$ cat config.mk
export PLATFORM = asap7
export DESIGN_NAME = if_prefetch
export DESIGN_NICKNAME = d
export VERILOG_FILES = /design/src/rtl/if_prefetch_pkg.sv /design/src/rtl/if_fifo.sv /design/src/rtl/if_prefetch.sv
export SDC_FILE = /design/constraint.sdc
export NUM_CORES = 1
export LEC_CHECK = 0
export CAP_MARGIN = 20
export CORE_MARGIN = 1
export CORE_UTILIZATION = 38
export CORNER = BC
export CTS_BUF_LIST = BUFx16f_ASAP7_75t_R
export DETAILED_ROUTE_END_ITERATION = 16
export DONT_BUFFER_PORTS = 1
export GPL_TIMING_DRIVEN = 0
export PLACE_DENSITY_LB_ADDON = 0.3
export SLEW_MARGIN = 5
export SYNTH_ARGS = -nofsm -noshare
export SYNTH_HDL_FRONTEND = slang
export SYNTH_SLANG_ARGS = --single-unit
export TNS_END_PERCENT = 20
$ cat constraint.sdc
# times in ps, capacitances in fF
create_clock -name clk -period 250 [get_ports clk]
set_clock_uncertainty 5 [all_clocks]
set_input_delay 12.5 -clock clk [delete_from_list [all_inputs] [get_ports clk]]
set_output_delay 12.5 -clock clk [all_outputs]
set_load 2 [all_outputs]
$ cat src/rtl/if_prefetch_pkg.sv
// Shared definitions for the instruction-fetch prefetch block.
//   WORD_W  : instruction / address word width
//   state_e : fetch FSM state encoding
//   qent_t  : one prefetch-queue entry {pc, instruction}
package if_prefetch_pkg;

  localparam int WORD_W = 16;

  typedef enum logic [1:0] {
    ST_IDLE    = 2'd0,
    ST_REQ     = 2'd1,
    ST_DISCARD = 2'd2
  } state_e;

  typedef struct packed {
    logic [WORD_W-1:0] pc;
    logic [WORD_W-1:0] instr;
  } qent_t;

  // Word-addressed PC increment; wraps naturally at 2^WORD_W.
  function automatic logic [WORD_W-1:0] pc_inc(input logic [WORD_W-1:0] pc);
    return pc + WORD_W'(1);
  endfunction

endpackage

$ cat src/rtl/if_fifo.sv
// Prefetch queue: circular buffer with push/pop/flush and occupancy count.
//   clk, rst      : clock, synchronous active-high reset
//   i_push/i_data : enqueue (accepted when not full, or full with a pop)
//   i_pop         : dequeue head (ignored when empty)
//   i_flush       : empty the queue; overrides push and pop
//   o_data        : head entry, read straight from storage
//   o_count       : number of valid entries
//   o_empty       : queue empty
module if_fifo #(
  parameter int DEPTH = 2,
  parameter int W     = 32
) (
  input  logic                       clk,
  input  logic                       rst,
  input  logic                       i_push,
  input  logic                       i_pop,
  input  logic                       i_flush,
  input  logic [W-1:0]               i_data,
  output logic [W-1:0]               o_data,
  output logic [$clog2(DEPTH):0]     o_count,
  output logic                       o_empty
);

  localparam int AW = $clog2(DEPTH);
  localparam int CW = AW + 1;

  logic [W-1:0]  r_mem [DEPTH];
  logic [AW-1:0] r_wr, r_rd;
  logic [CW-1:0] r_count;
  logic          w_full, w_push_ok, w_pop_ok;

  assign o_empty   = (r_count == '0);
  assign w_full    = (r_count == CW'(DEPTH));
  assign w_pop_ok  = i_pop & ~o_empty;
  // A full queue still accepts a push when the head leaves on the same edge.
  assign w_push_ok = i_push & (~w_full | w_pop_ok);

  always_ff @(posedge clk) begin
    if (rst || i_flush) begin
      r_wr    <= '0;
      r_rd    <= '0;
      r_count <= '0;
    end else begin
      if (w_push_ok) r_wr <= r_wr + 1'b1;
      if (w_pop_ok)  r_rd <= r_rd + 1'b1;
      r_count <= r_count + CW'(w_push_ok) - CW'(w_pop_ok);
    end
  end

  // Storage is not reset; readers qualify with o_empty.
  always_ff @(posedge clk) begin
    if (w_push_ok && !i_flush && !rst) r_mem[r_wr] <= i_data;
  end

  assign o_data  = r_mem[r_rd];
  assign o_count = r_count;

endmodule

$ cat src/rtl/if_prefetch.sv
// Instruction prefetcher: issues word reads ahead of decode into a small
// queue, handles branch redirects (flush + discard of in-flight reads).
//   clk, rst                 : clock, synchronous active-high reset
//   imem_req/imem_addr       : memory read request, held until imem_ack
//   imem_ack/imem_rdata      : read completion with data in the same cycle
//   branch_taken/_target     : one-cycle redirect from execute
//   stall                    : decode not ready, blocks dequeue
//   instr/instr_pc/instr_valid : queue head to decode
module if_prefetch
  import if_prefetch_pkg::*;
#(
  parameter int                DEPTH    = 2,
  parameter logic [WORD_W-1:0] RESET_PC = 16'h0000
) (
  input  logic              clk,
  input  logic              rst,
  output logic              imem_req,
  output logic [WORD_W-1:0] imem_addr,
  input  logic              imem_ack,
  input  logic [WORD_W-1:0] imem_rdata,
  input  logic              branch_taken,
  input  logic [WORD_W-1:0] branch_target,
  input  logic              stall,
  output logic [WORD_W-1:0] instr,
  output logic [WORD_W-1:0] instr_pc,
  output logic              instr_valid
);

  localparam int CW = $clog2(DEPTH) + 1;

  state_e            r_state, w_state_nxt;
  logic [WORD_W-1:0] r_fetch_pc, w_fetch_pc_nxt;
  logic [WORD_W-1:0] r_req_addr;
  logic              w_push, w_pop, w_empty, w_space;
  logic [CW-1:0]     w_count, w_count_nxt;
  qent_t             w_push_ent, w_head;

  if_fifo #(.DEPTH(DEPTH), .W(2*WORD_W)) u_fifo (
    .clk     (clk),
    .rst     (rst),
    .i_push  (w_push),
    .i_pop   (w_pop),
    .i_flush (branch_taken),
    .i_data  (w_push_ent),
    .o_data  (w_head),
    .o_count (w_count),
    .o_empty (w_empty)
  );

  assign w_push_ent = '{pc: r_fetch_pc, instr: imem_rdata};
  assign w_pop      = instr_valid & ~stall & ~branch_taken;

  always_comb begin
    w_state_nxt    = r_state;
    w_fetch_pc_nxt = r_fetch_pc;
    w_push         = 1'b0;

    if (r_state == ST_REQ && imem_ack && !branch_taken) begin
      w_push         = 1'b1;
      w_fetch_pc_nxt = pc_inc(r_fetch_pc);
    end
    if (branch_taken) w_fetch_pc_nxt = branch_target;

    // Credit check on post-edge occupancy with no read outstanding: a new
    // request is only issued when its data is guaranteed a slot.
    w_count_nxt = branch_taken ? '0 : (w_count + CW'(w_push) - CW'(w_pop));
    w_space     = (w_count_nxt < CW'(DEPTH));

    unique case (r_state)
      ST_IDLE: if (w_space) w_state_nxt = ST_REQ;
      ST_REQ: begin
        if (imem_ack)          w_state_nxt = (!branch_taken && w_space) ? ST_REQ : ST_IDLE;
        else if (branch_taken) w_state_nxt = ST_DISCARD;
      end
      ST_DISCARD: if (imem_ack) w_state_nxt = ST_IDLE;
      default: w_state_nxt = ST_IDLE;
    endcase
  end

  always_ff @(posedge clk) begin
    if (rst) begin
      r_state    <= ST_IDLE;
      r_fetch_pc <= RESET_PC;
      r_req_addr <= '0;
    end else begin
      r_state    <= w_state_nxt;
      r_fetch_pc <= w_fetch_pc_nxt;
      // Latched only when a request (re)starts, so the address of a read
      // being discarded stays put while fetch_pc already points at the target.
      if (w_state_nxt == ST_REQ) r_req_addr <= w_fetch_pc_nxt;
    end
  end

  // Outputs are forced quiet during reset, before the state has been cleared.
  assign imem_req    = ~rst & (r_state != ST_IDLE);
  assign imem_addr   = imem_req ? r_req_addr : '0;
  assign instr_valid = ~rst & ~w_empty;
  assign instr       = instr_valid ? w_head.instr : '0;
  assign instr_pc    = instr_valid ? w_head.pc    : '0;

endmodule
==> results of run 1 <==
[final cells by class]
class / instances / area [um2] / area share (%)
Multi-Input combinational cell: 358 / 36.38 / 42.85
Clock buffer: 10 / 3.208 / 3.778
Clock inverter: 6 / 0.6124 / 0.7213
Inverter: 50 / 2.187 / 2.576
Buffer: 43 / 3.572 / 4.207
Tap cell: 100 / 2.916 / 3.435
Timing Repair Buffer: 82 / 5.978 / 7.041
Sequential cell: 103 / 30.05 / 35.39
[power groups by stage]
| stage | combinational (mW) | clock (mW) | sequential (mW) |
|---|---|---|---|
| after global routing | 0.299 | 0.651 | 0.827 |
| after CTS | 0.285 | 0.633 | 0.824 |
| after detailed placement | 0.230 | 0 | 0.840 |
| final | 0.286 | 0.626 | 0.822 |
| after global placement | 0.226 | 0 | 0.838 |
| after floorplan | 0.213 | 0 | 0.833 |
[kinds of logic (layout without fill, tap and decap cells)]
kind of cell / Yosys count / in the layout / synth area share, %
buffers and inverters: 93 / 191 / 7.980
flip-flops: 103 / 103 / 41.62
AND/OR/NAND/NOR: 199 / 199 / 26.28
AO/OA/AOI/OAI: 150 / 150 / 22.06
XOR/XNOR: 9 / 9 / 2.061
[Yosys cell counts, types with 5 or more instances]
cell type and n:
AND2x2 35, AND3x1 7, AO21x1 46, AOI21x1 15, BUFx2 31, BUFx3 7, DFFHQNx1 103, INVx1 50
NAND2x1 62, NOR2x1 45, NOR3x1 12, OA211x2 37, OA21x2 39, OAI22x1 6, OR3x1 15, OR4x1 7
OR5x1 5
[stage by stage]
stage	hold WS (ps)	area [um2]	std cells	power [mW]	utilization (%)
global route	1.702	84.90	752	1.777	45.85
detailed placement	11.37	75.09	654	1.070	40.55
finish	1.021	84.90	752	1.734	45.85
CTS	1.387	84.88	752	1.741	45.84
floorplan	11.08	72.17	554	1.046	-
global placement	11.31	75.09	654	1.065	40.55
[timing repair]
| action | in CTS | in global routing |
|---|---|---|
| gates resized for setup | 0 | 1 |
| hold endpoints to repair | 64 | 0 |
| setup endpoints to repair | 0 | 5 |
| hold buffers | 82 | 0 |
[state kept, by name (all words and copies together) (netlist names), named ones only]
name,flops
u_fifo.r_mem,64
r_fetch_pc,16
r_req_addr,16
u_fifo.r_rd,1
u_fifo.o_count,2
r_state,2
u_fifo.r_wr,1
[worst max-delay path, delay by kind of cell, from the launching register on]
| kind | cells | cell delay [ps] |
|---|---|---|
| simple gates | 5 | 101 |
| buf+inv | 3 | 65 |
| flops | 1 | 38 |
| compound gates | 1 | 18 |
[how the worst max path moves through the flow]
| stage | start | end | slack [ps] | depth (start not counted) |
|---|---|---|---|---|
| floorplan | r_state[1]$_SDFF_PP0_ | u_fifo.r_mem[1][23]$_DFFE_PP_ | 26 | 8 |
| global placement | r_state[1]$_SDFF_PP0_ | u_fifo.r_mem[1][23]$_DFFE_PP_ | 11 | 8 |
| detailed placement | r_state[1]$_SDFF_PP0_ | u_fifo.r_mem[1][24]$_DFFE_PP_ | 8 | 8 |
| CTS | r_state[1]$_SDFF_PP0_ | u_fifo.r_mem[1][22]$_DFFE_PP_ | 10 | 8 |
| global route | r_state[1]$_SDFF_PP0_ | u_fifo.r_mem[1][24]$_DFFE_PP_ | 2 | 8 |
| finish | r_state[0]$_SDFF_PP0_ | u_fifo.r_mem[0][7]$_DFFE_PP_ | 8 | 9 |
[routing by layer]
layer  wire length [um]  GRT usage, %  up-vias
M1                    -             -     2020
M6                    0             0        0
M4                  130         2.242       61
M2                  639         17.70     2775
M3                  707         14.28      280
M7                    0             0        -
M5                   56         2.346        0
==> results.py, run 1 <==
metrics = {
    "floorplanning": {
        "floorplan_die_height_um": 15.78,
        "floorplan.die.width_um": 15.78,
        "rows": 50,
        "fp.dieArea_um2": 249.0,
        "start_util_pct": 38.98,
        "fp.coreArea_um2": 185.2,
        "boundaryPins": 87,
    },
    "min_path": {
        "hold_path_end": "r_fetch_pc[3]$_SDFF_PP0_",
        "min_path_cells": 3,
        "hold_startpoint": "branch_target[3]",
        "worstHoldPathType": "in -> reg",
    },
    "critical_path": {
        "timing.rr.start": "r_state[0]$_SDFF_PP0_",
        "timing_worst_setup_path_type": "reg -> reg",
        "reg2regPathDepth": 9,
        "worstSetupEndpointType": "flip-flop",
        "timing.critical_path.slowest_stage_cell": "DFFHQNx1",
        "cp_cell_instances": "BUFx6f > OR2x6 > OR2x2 > OR2x2 > NOR3x2 > BUFx2 > NOR2x1 > AO21x1 > BUFx2",
        "worst_ep_required_time_ps": 278,
        "worstReg2RegEnd": "u_fifo.r_mem[0][7]$_DFFE_PP_",
        "cp_slowest_stage_delay_ps": 38,
        "path_max_fanout": 10,
        "setup.reg_to_reg.worst_slack_ps": 8,
        "crit_path_start_kind": "flip-flop",
        "data_arrival_time_of_the_critical_path_ps": 270,
    },
    "synthesis": {
        "synth_ff_type": "DFFHQNx1",
        "synthDistinctLibCells": 33,
        "ys_seq_area_share_pct": 41.62,
        "postSynthRegisterBits": 103,
        "post_synth_inst_count": 554,
        "netlist.top_cell.by_area": "DFFHQNx1",
        "asyncSetResetFlopFracSynth_pct": 0,
        "yosys.area.top_type_share_pct": 41.62,
        "syn_nets": 591,
        "ys.warnings.count": 1,
        "syn_area_per_cell_um2": 0.1303,
        "synth_top_cells_by_area": "DFFHQNx1, NAND2x1, OA211x2, AO21x1, OA21x2",
        "mappedNetlistArea_um2": 72.17,
    },
    "sta": {
        "final_min_period_over_clock_period_pct": 96.70,
        "grt_setup_unrepaired": "false",
        "tightestPinTransition_ps": 60.67,
        "tns_ps": 0,
        "number_of_hold_slack_violations_in_the_final_timing_report": 0,
        "setup_slack_ps": 8.255,
        "fmax_mhz": 4137,
        "finalCriticalPeriod_ps": 241.7,
        "finalSetupViolations": 0,
        "finalMaxSlewViolations": 0,
        "max-slew-margin-rel_pct": 81.04,
    },
    "routing": {
        "detail_route.wirelength_um": 1534,
        "detail_route.first_pass.iterations": 3,
        "detail_route.drc_violations": 0,
        "detailedRoute.firstIterationViolations": 118,
        "route.detailed.wl_per_inst_um": 2.040,
        "via_count": 5136,
        "route.antenna.remaining_nets": 0,
        "route.detailed.vias_per_inst": 6.830,
    },
    "run_status": {
        "status": "finished, final reports clean",
    },
    "pwr": {
        "power.ir.vdd_worst_v": 0.008514,
        "net-switching-power_mw": 0.4423,
        "pwr-share-clk_pct": 36.1,
        "power_density_mw_per_mm2": 20430,
        "leakagePower_nw": 55.68,
        "comb_power_share_pct": 16.5,
        "internal_power_mw": 1.292,
        "switching_share_pct": 25.50,
        "power_frac_seq_pct": 47.4,
    },
    "final_layout": {
        "leading_cell_type_in_the_layout_fill_and_taps_excluded": "BUFx2",
        "fillers": 908,
        "antenna-diode-count": 0,
        "num-nets-final": 684,
        "final_cell_mix": "BUFx2, DFFHQNx1, NAND2x1",
        "syn2layout_area_growth_pct": 17.64,
        "layout-drive-gt1-share_pct": 41.26,
    },
    "global_route": {
        "global_route.usage.total_pct": 7.473,
        "grt_remaining_overflow": 0,
        "grt_first_pass_wirelength_um": 2380,
        "first_global_vias": 4792,
        "grt_start_max_net_pins": 17,
    },
    "flow_run": {
        "drv.max_cap_violation_count": 0,
    },
    "clock_network": {
        "clk_pin_slew_ps": 13,
        "worstSkewPairLatency_ps": 40,
        "cts_tree": "done",
        "tritoncts_buffers": 9,
        "clock_path_buffers": 2,
        "cts.htree.levels": 3,
        "cts_setup_buffers": 0,
        "ctsRootBufferMaster": "BUFx16f",
        "cts_num_sinks": 103,
    },
    "placement": {
        "dp_hpwl_um": 1107,
        "routabilityCongestion": 0.5539,
        "pre_cts_ws_ps": 8.144,
        "portBuffers": 0,
    },
}
Power figures use the tool's default switching activity.
==> run 2: changes to the inputs <==
- CORE_UTILIZATION: 38 -> 25
- REMOVE_ABC_BUFFERS: default -> 1
==> results.py, run 2 (synthesis results as in run 1) <==
metrics = {
    "routing": {
        "detail_route.first_pass.iterations": 4,
        "detail_route.drc_violations": 0,
        "detail_route.wirelength_um": 1644,
        "route.antenna.remaining_nets": 0,
        "via_count": 5034,
        "route.detailed.wl_per_inst_um": 2.186,
        "detailedRoute.firstIterationViolations": 56,
        "route.detailed.vias_per_inst": 6.694,
    },
    "floorplanning": {
        "floorplan_die_height_um": 18.99,
        "boundaryPins": 87,
        "fp.coreArea_um2": 283.8,
        "fp.dieArea_um2": 360.6,
        "floorplan.die.width_um": 18.99,
        "rows": 62,
        "start_util_pct": 25.43,
    },
    "clock_network": {
        "tritoncts_buffers": 9,
        "clk_pin_slew_ps": 13,
        "cts_tree": "done",
        "worstSkewPairLatency_ps": 41,
        "ctsRootBufferMaster": "BUFx16f",
        "clock_path_buffers": 2,
        "cts_num_sinks": 103,
        "cts.htree.levels": 3,
    },
    "pwr": {
        "power.ir.vdd_worst_v": 0.005776,
        "comb_power_share_pct": 14.5,
        "switching_share_pct": 25.91,
        "internal_power_mw": 1.274,
        "net-switching-power_mw": 0.4456,
        "power_density_mw_per_mm2": 20250,
        "pwr-share-clk_pct": 37.5,
        "power_frac_seq_pct": 48.0,
        "leakagePower_nw": 55.01,
    },
    "global_route": {
        "global_route.usage.total_pct": 5.461,
        "grt_start_max_net_pins": 46,
        "grt_remaining_overflow": 0,
        "first_global_vias": 4657,
        "grt_first_pass_wirelength_um": 2478,
    },
    "final_layout": {
        "postLayoutCoreUtil_pct": 29.92,
        "layout-drive-gt1-share_pct": 39.81,
        "num-nets-final": 660,
        "multi_input_comb_area_um2": 36.96,
        "fillers": 1250,
        "leading_cell_type_in_the_layout_fill_and_taps_excluded": "DFFHQNx1",
        "syn2layout_area_growth_pct": 17.68,
        "largest_register": "u_fifo.r_mem",
        "reg.largest.list": "u_fifo.r_mem: 64 flops, r_fetch_pc: 16 flops, r_req_addr: 16 flops",
        "final_cell_mix": "DFFHQNx1, BUFx2, NAND2x1",
        "largest_reg_flops": 64,
        "antenna-diode-count": 0,
        "layout.area.seq_um2": 30.11,
    },
    "critical_path": {
        "path_max_fanout": 15,
        "cp_cell_instances": "OR2x6 > OR3x2 > OR4x1 > XNOR2x2 > OA21x2 > BUFx2 > NOR2x1 > BUFx2",
        "reg2regPathDepth": 8,
        "worst_ep_required_time_ps": 276,
        "timing.rr.start": "r_state[0]$_SDFF_PP0_",
        "worstReg2RegEnd": "r_fetch_pc[11]$_SDFF_PP0_",
        "cpMostUsedCell": "BUFx2",
        "data_arrival_time_of_the_critical_path_ps": 272,
        "crit_path_start_kind": "flip-flop",
        "cp_slowest_stage_delay_ps": 54,
        "timing.critical_path.slowest_stage_cell": "DFFHQNx2",
        "crit_start": "r_state[0]$_SDFF_PP0_",
        "setup.reg_to_reg.worst_slack_ps": 3,
        "worstSetupEndpointType": "flip-flop",
        "timing_worst_setup_path_type": "reg -> reg",
    },
    "min_path": {
        "hold_startpoint": "branch_taken",
        "worstHoldPathType": "in -> reg",
        "min_path_cells": 5,
        "hold_path_end": "u_fifo.o_count[1]$_SDFF_PP0_",
    },
    "placement": {
        "routabilityCongestion": 0.5123,
        "dp_hpwl_um": 1076,
        "portBuffers": 0,
        "pre_cts_ws_ps": -27.27,
    },
    "sta": {
        "grt_setup_unrepaired": "true",
        "finalSetupViolations": 0,
        "number_of_hold_slack_violations_in_the_final_timing_report": 0,
        "setup_slack_ps": 3.270,
        "tightestPinTransition_ps": 141.4,
        "max-slew-margin-rel_pct": 55.81,
        "finalCriticalPeriod_ps": 246.7,
        "finalMaxSlewViolations": 0,
        "fmax_mhz": 4053,
        "final_min_period_over_clock_period_pct": 98.69,
        "hold_slack_ps": 2.382,
    },
    "run_status": {
        "status": "finished, final reports clean",
    },
    "flow_run": {
        "drv.max_cap_violation_count": 0,
    },
}
[run 2: layout make-up]
type / count / share of cell area (%)
Timing Repair Buffer: 100 / 9.356
Multi-Input combinational cell: 359 / 43.52
Clock inverter: 6 / 1.064
Sequential cell: 103 / 35.45
Clock buffer: 10 / 3.777
Inverter: 50 / 2.575
Tap cell: 124 / 4.258
[run 2: worst max-delay path by stage]
stage                                                to  slack [ps]  cells after the start
final                         r_fetch_pc[11]$_SDFF_PP0_           3                      8
after floorplan            u_fifo.r_mem[1][0]$_DFFE_PP_         -46                      6
after CTS                 u_fifo.r_mem[0][11]$_DFFE_PP_          -7                      6
after global routing      u_fifo.r_mem[0][29]$_DFFE_PP_          -3                      6
after detailed placement  u_fifo.r_mem[0][24]$_DFFE_PP_         -27                      6
after global placement     u_fifo.r_mem[1][1]$_DFFE_PP_         -90                      6
[run 2: routing by layer]
layer	routed length (um)	vias to the layer above	share of wire, %	global-route usage, %
M1	-	1972	-	-
M2	697	2762	42	12.43
M3	771	248	47	10.73
M4	128	52	7.8	1.952
M5	47	0	2.9	1.567
M6	0	0	0	0
M7	0	-	0	0
[run 2: power groups by stage]
| stage | combinational (mW) | clock (mW) | sequential [mW] |
|---|---|---|---|
| finish | 0.249 | 0.644 | 0.826 |
| global route | 0.264 | 0.673 | 0.830 |
| CTS | 0.249 | 0.656 | 0.827 |
| detailed placement | 0.205 | 0 | 0.844 |
| global placement | 0.203 | 0 | 0.843 |
| floorplan | 0.191 | 0 | 0.837 |
[run 2: metrics by stage]
step | power (mW) | setup TNS, ps | instance area [um2] | cells
global placement | 1.045 | -3972 | 72.21 | 635
detailed placement | 1.049 | -680.1 | 73.08 | 638
global route | 1.767 | -5.176 | 84.93 | 752
finish | 1.720 | 0 | 84.93 | 752
CTS | 1.731 | -76.77 | 84.52 | 751
floorplan | 1.028 | -1317 | 68.60 | 511
[run 2: timing repair]
item,4_1_cts,5_1_grt
gates cloned,0,1
hold buffers,96,0
hold endpoints to repair,70,0
setup buffers,1,0
pin swaps,1,5
gates resized for setup,4,6
setup endpoints to repair,52,39
[run 2: critical path: cells and delay by family (launching register included)]
kind / cells / cell delay (ps)
buffers and inverters: 2 / 31
XOR/XNOR: 1 / 19
AO/OA/AOI/OAI: 1 / 16
AND/OR/NAND/NOR: 4 / 105
flip-flops: 1 / 54
==> run 3: changes to the inputs <==
- CTS_BUF_LIST: BUFx16f_ASAP7_75t_R -> BUFx4_ASAP7_75t_R BUFx8_ASAP7_75t_R
- SYNTH_HIERARCHICAL: default -> 1
- SYNTH_MINIMUM_KEEP_SIZE: default -> 0
- clock period: 250 -> 240 ps (I/O delays scaled with it)
==> results.py, run 3 <==
metrics = {
    "run_status": {
        "status": "complete, but fails checks",
        "failed_checks": "hold timing",
    },
    "min_path": {
        "min_path_cells": 3,
        "worstHoldPathType": "in -> reg",
    },
    "final_layout": {
        "largest_reg_flops": 64,
        "final_cell_mix": "BUFx2, DFFHQNx1, INVx1",
        "multi_input_comb_area_um2": 42.35,
        "layout.area.seq_um2": 30.14,
        "syn2layout_area_growth_pct": 15.50,
        "leading_cell_type_in_the_layout_fill_and_taps_excluded": "BUFx2",
        "reg.largest.list": "u_fifo/r_mem: 64 flops, r_fetch_pc: 16 flops, r_req_addr: 16 flops",
        "layout-drive-gt1-share_pct": 46.24,
        "largest_register": "u_fifo/r_mem",
        "fillers": 1535,
        "antenna-diode-count": 0,
        "num-nets-final": 807,
        "postLayoutCoreUtil_pct": 29.09,
    },
    "placement": {
        "dp_hpwl_um": 1140,
        "routabilityCongestion": 0.5308,
        "portBuffers": 0,
    },
    "synthesis": {
        "syn_area_per_cell_um2": 0.1201,
        "post_synth_inst_count": 668,
        "synth_top_cells_by_area": "DFFHQNx1, OA21x2, NAND2x1, INVx1, OR3x1",
        "yosys.area.top_type_share_pct": 37.43,
        "ys.warnings.count": 33,
        "asyncSetResetFlopFracSynth_pct": 0,
        "synth_ff_type": "DFFHQNx1",
        "netlist.top_cell.by_area": "DFFHQNx1",
        "yosys-top-cells-count": "DFFHQNx1, INVx1, OA21x2",
        "postSynthRegisterBits": 103,
        "mappedNetlistArea_um2": 80.23,
        "ys_seq_area_share_pct": 37.43,
        "synthDistinctLibCells": 42,
        "post-synth-top-count-cell": "DFFHQNx1",
    },
    "clock_network": {
        "cts_tree": "done",
        "cts_num_sinks": 103,
        "cts.htree.levels": 3,
        "worstSkewPairLatency_ps": 51,
        "clock_path_buffers": 2,
        "clk_pin_slew_ps": 24,
        "ctsRootBufferMaster": "BUFx4",
        "tritoncts_buffers": 9,
    },
    "floorplanning": {
        "rows": 66,
        "fp.coreArea_um2": 318.5,
        "boundaryPins": 87,
        "fp.dieArea_um2": 396.6,
        "floorplan_die_height_um": 19.91,
        "start_util_pct": 25.19,
        "floorplan.die.width_um": 19.91,
    },
    "sta": {
        "final_min_period_over_clock_period_pct": 98.57,
        "grt_setup_unrepaired": "true",
        "hold_slack_ps": -0.5295,
        "number_of_hold_slack_violations_in_the_final_timing_report": 1,
        "finalCriticalPeriod_ps": 236.6,
        "max-slew-margin-rel_pct": 54.79,
        "finalSetupViolations": 0,
        "finalMaxSlewViolations": 0,
        "fmax_mhz": 4227,
        "tightestPinTransition_ps": 144.7,
    },
    "critical_path": {
        "worstSetupEndpointType": "flip-flop",
        "worst_ep_required_time_ps": 278,
        "data_arrival_time_of_the_critical_path_ps": 274,
        "path_max_fanout": 11,
        "crit_path_start_kind": "flip-flop",
        "timing_worst_setup_path_type": "reg -> reg",
        "reg2regPathDepth": 7,
    },
    "routing": {
        "route.antenna.remaining_nets": 0,
        "detail_route.first_pass.iterations": 3,
        "detail_route.drc_violations": 0,
        "route.detailed.wl_per_inst_um": 2.143,
        "route.detailed.vias_per_inst": 6.509,
        "via_count": 5884,
        "detailedRoute.firstIterationViolations": 100,
        "detail_route.wirelength_um": 1937,
    },
    "global_route": {
        "globalRoutem2Util_pct": 14.45,
        "use_m3_pct": 11.06,
        "first_global_vias": 5485,
        "grt_util_m4_pct": 2.156,
        "grt_start_max_net_pins": 38,
        "global_route.usage.total_pct": 5.903,
        "grt_first_pass_wirelength_um": 2906,
        "global_route.peak_usage_layer": "M2",
        "grt_remaining_overflow": 0,
    },
    "pwr": {
        "power_density_mw_per_mm2": 15450,
        "p_total_mw": 1.432,
        "leakagePower_nw": 60.14,
        "power.ir.vdd_worst_v": 0.003158,
    },
    "flow_run": {
        "drv.max_cap_violation_count": 0,
    },
}
[run 3: report_power, final]
part / total, mW / internal [mW] / switching [mW] / leakage [nW]
clock network: 0.318 / 0.0995 / 0.219 / 0.897
registers: 0.795 / 0.748 / 0.0469 / 17.0
logic: 0.318 / 0.185 / 0.133 / 42.2
[run 3: timing repair]
action                                 CTS  global route
hold buffers                           118             1
setup buffers                           11             2
setup endpoints to repair              115            42
gates resized for setup                 10             5
endpoints found under the hold margin   70             1
gates cloned                             4             0
pin swaps                                3             2
[run 3: worst max-delay path, stage by stage (launching register included)]
cell and delay, ps:
DFFHQNx2 54, INVx2 11, OR4x2 39, INVx2 17, OA31x2 39, BUFx3 26
AND3x1 20, AO21x2 13
[run 3: through the flow]
| step | area (um2) | worst slack, ps | setup TNS, ps | instances |
|---|---|---|---|---|
| after floorplan | 75.93 | -35.56 | -2428 | 621 |
| after global placement | 79.78 | -84.93 | -6717 | 753 |
| after detailed placement | 80.12 | -85.57 | -5067 | 754 |
| after CTS | 91.93 | -8.334 | -101.7 | 900 |
| after global routing | 92.67 | -2.882 | -7.018 | 904 |
| final | 92.67 | 3.430 | 0 | 904 |
[run 3: final cells by class]
type / count / share of cell area (%)
Multi-Input combinational cell: 423 / 45.70
Sequential cell: 103 / 32.52
Timing Repair Buffer: 134 / 11.47
Inverter: 99 / 4.830
Tap cell: 132 / 4.154
Clock buffer: 9 / 0.9912
Clock inverter: 4 / 0.3304
[run 3: final timing paths]
path	start	to	slack (ps)
hold reg to reg	r_req_addr[9]$_SDFFE_PP0P_	r_req_addr[9]$_SDFFE_PP0P_	33
hold / removal	rst	r_fetch_pc[11]$_SDFF_PP0_	-0.5
setup / recovery	r_state[1]$_SDFF_PP0_	u_fifo/r_mem[0][10]$_DFFE_PP_	3
setup reg to reg	r_state[1]$_SDFF_PP0_	u_fifo/r_mem[0][10]$_DFFE_PP_	3
[run 3: per-layer routing]
layer,share of wire (%),routed length [um]
M2,46,895
M3,44,843
M4,8.0,155
M5,2.2,43
M6,0,0
M7,0,0
[run 3: logic make-up (layout without fill, tap and decap cells)]
family,count (synthesis),in the layout,synth area share (%)
flip-flops,103,103,37.43
buffers and inverters,146,246,10.88
XOR/XNOR,12,12,2.417
AND/OR/NAND/NOR,252,254,28.49
AO/OA/AOI/OAI,155,157,20.77
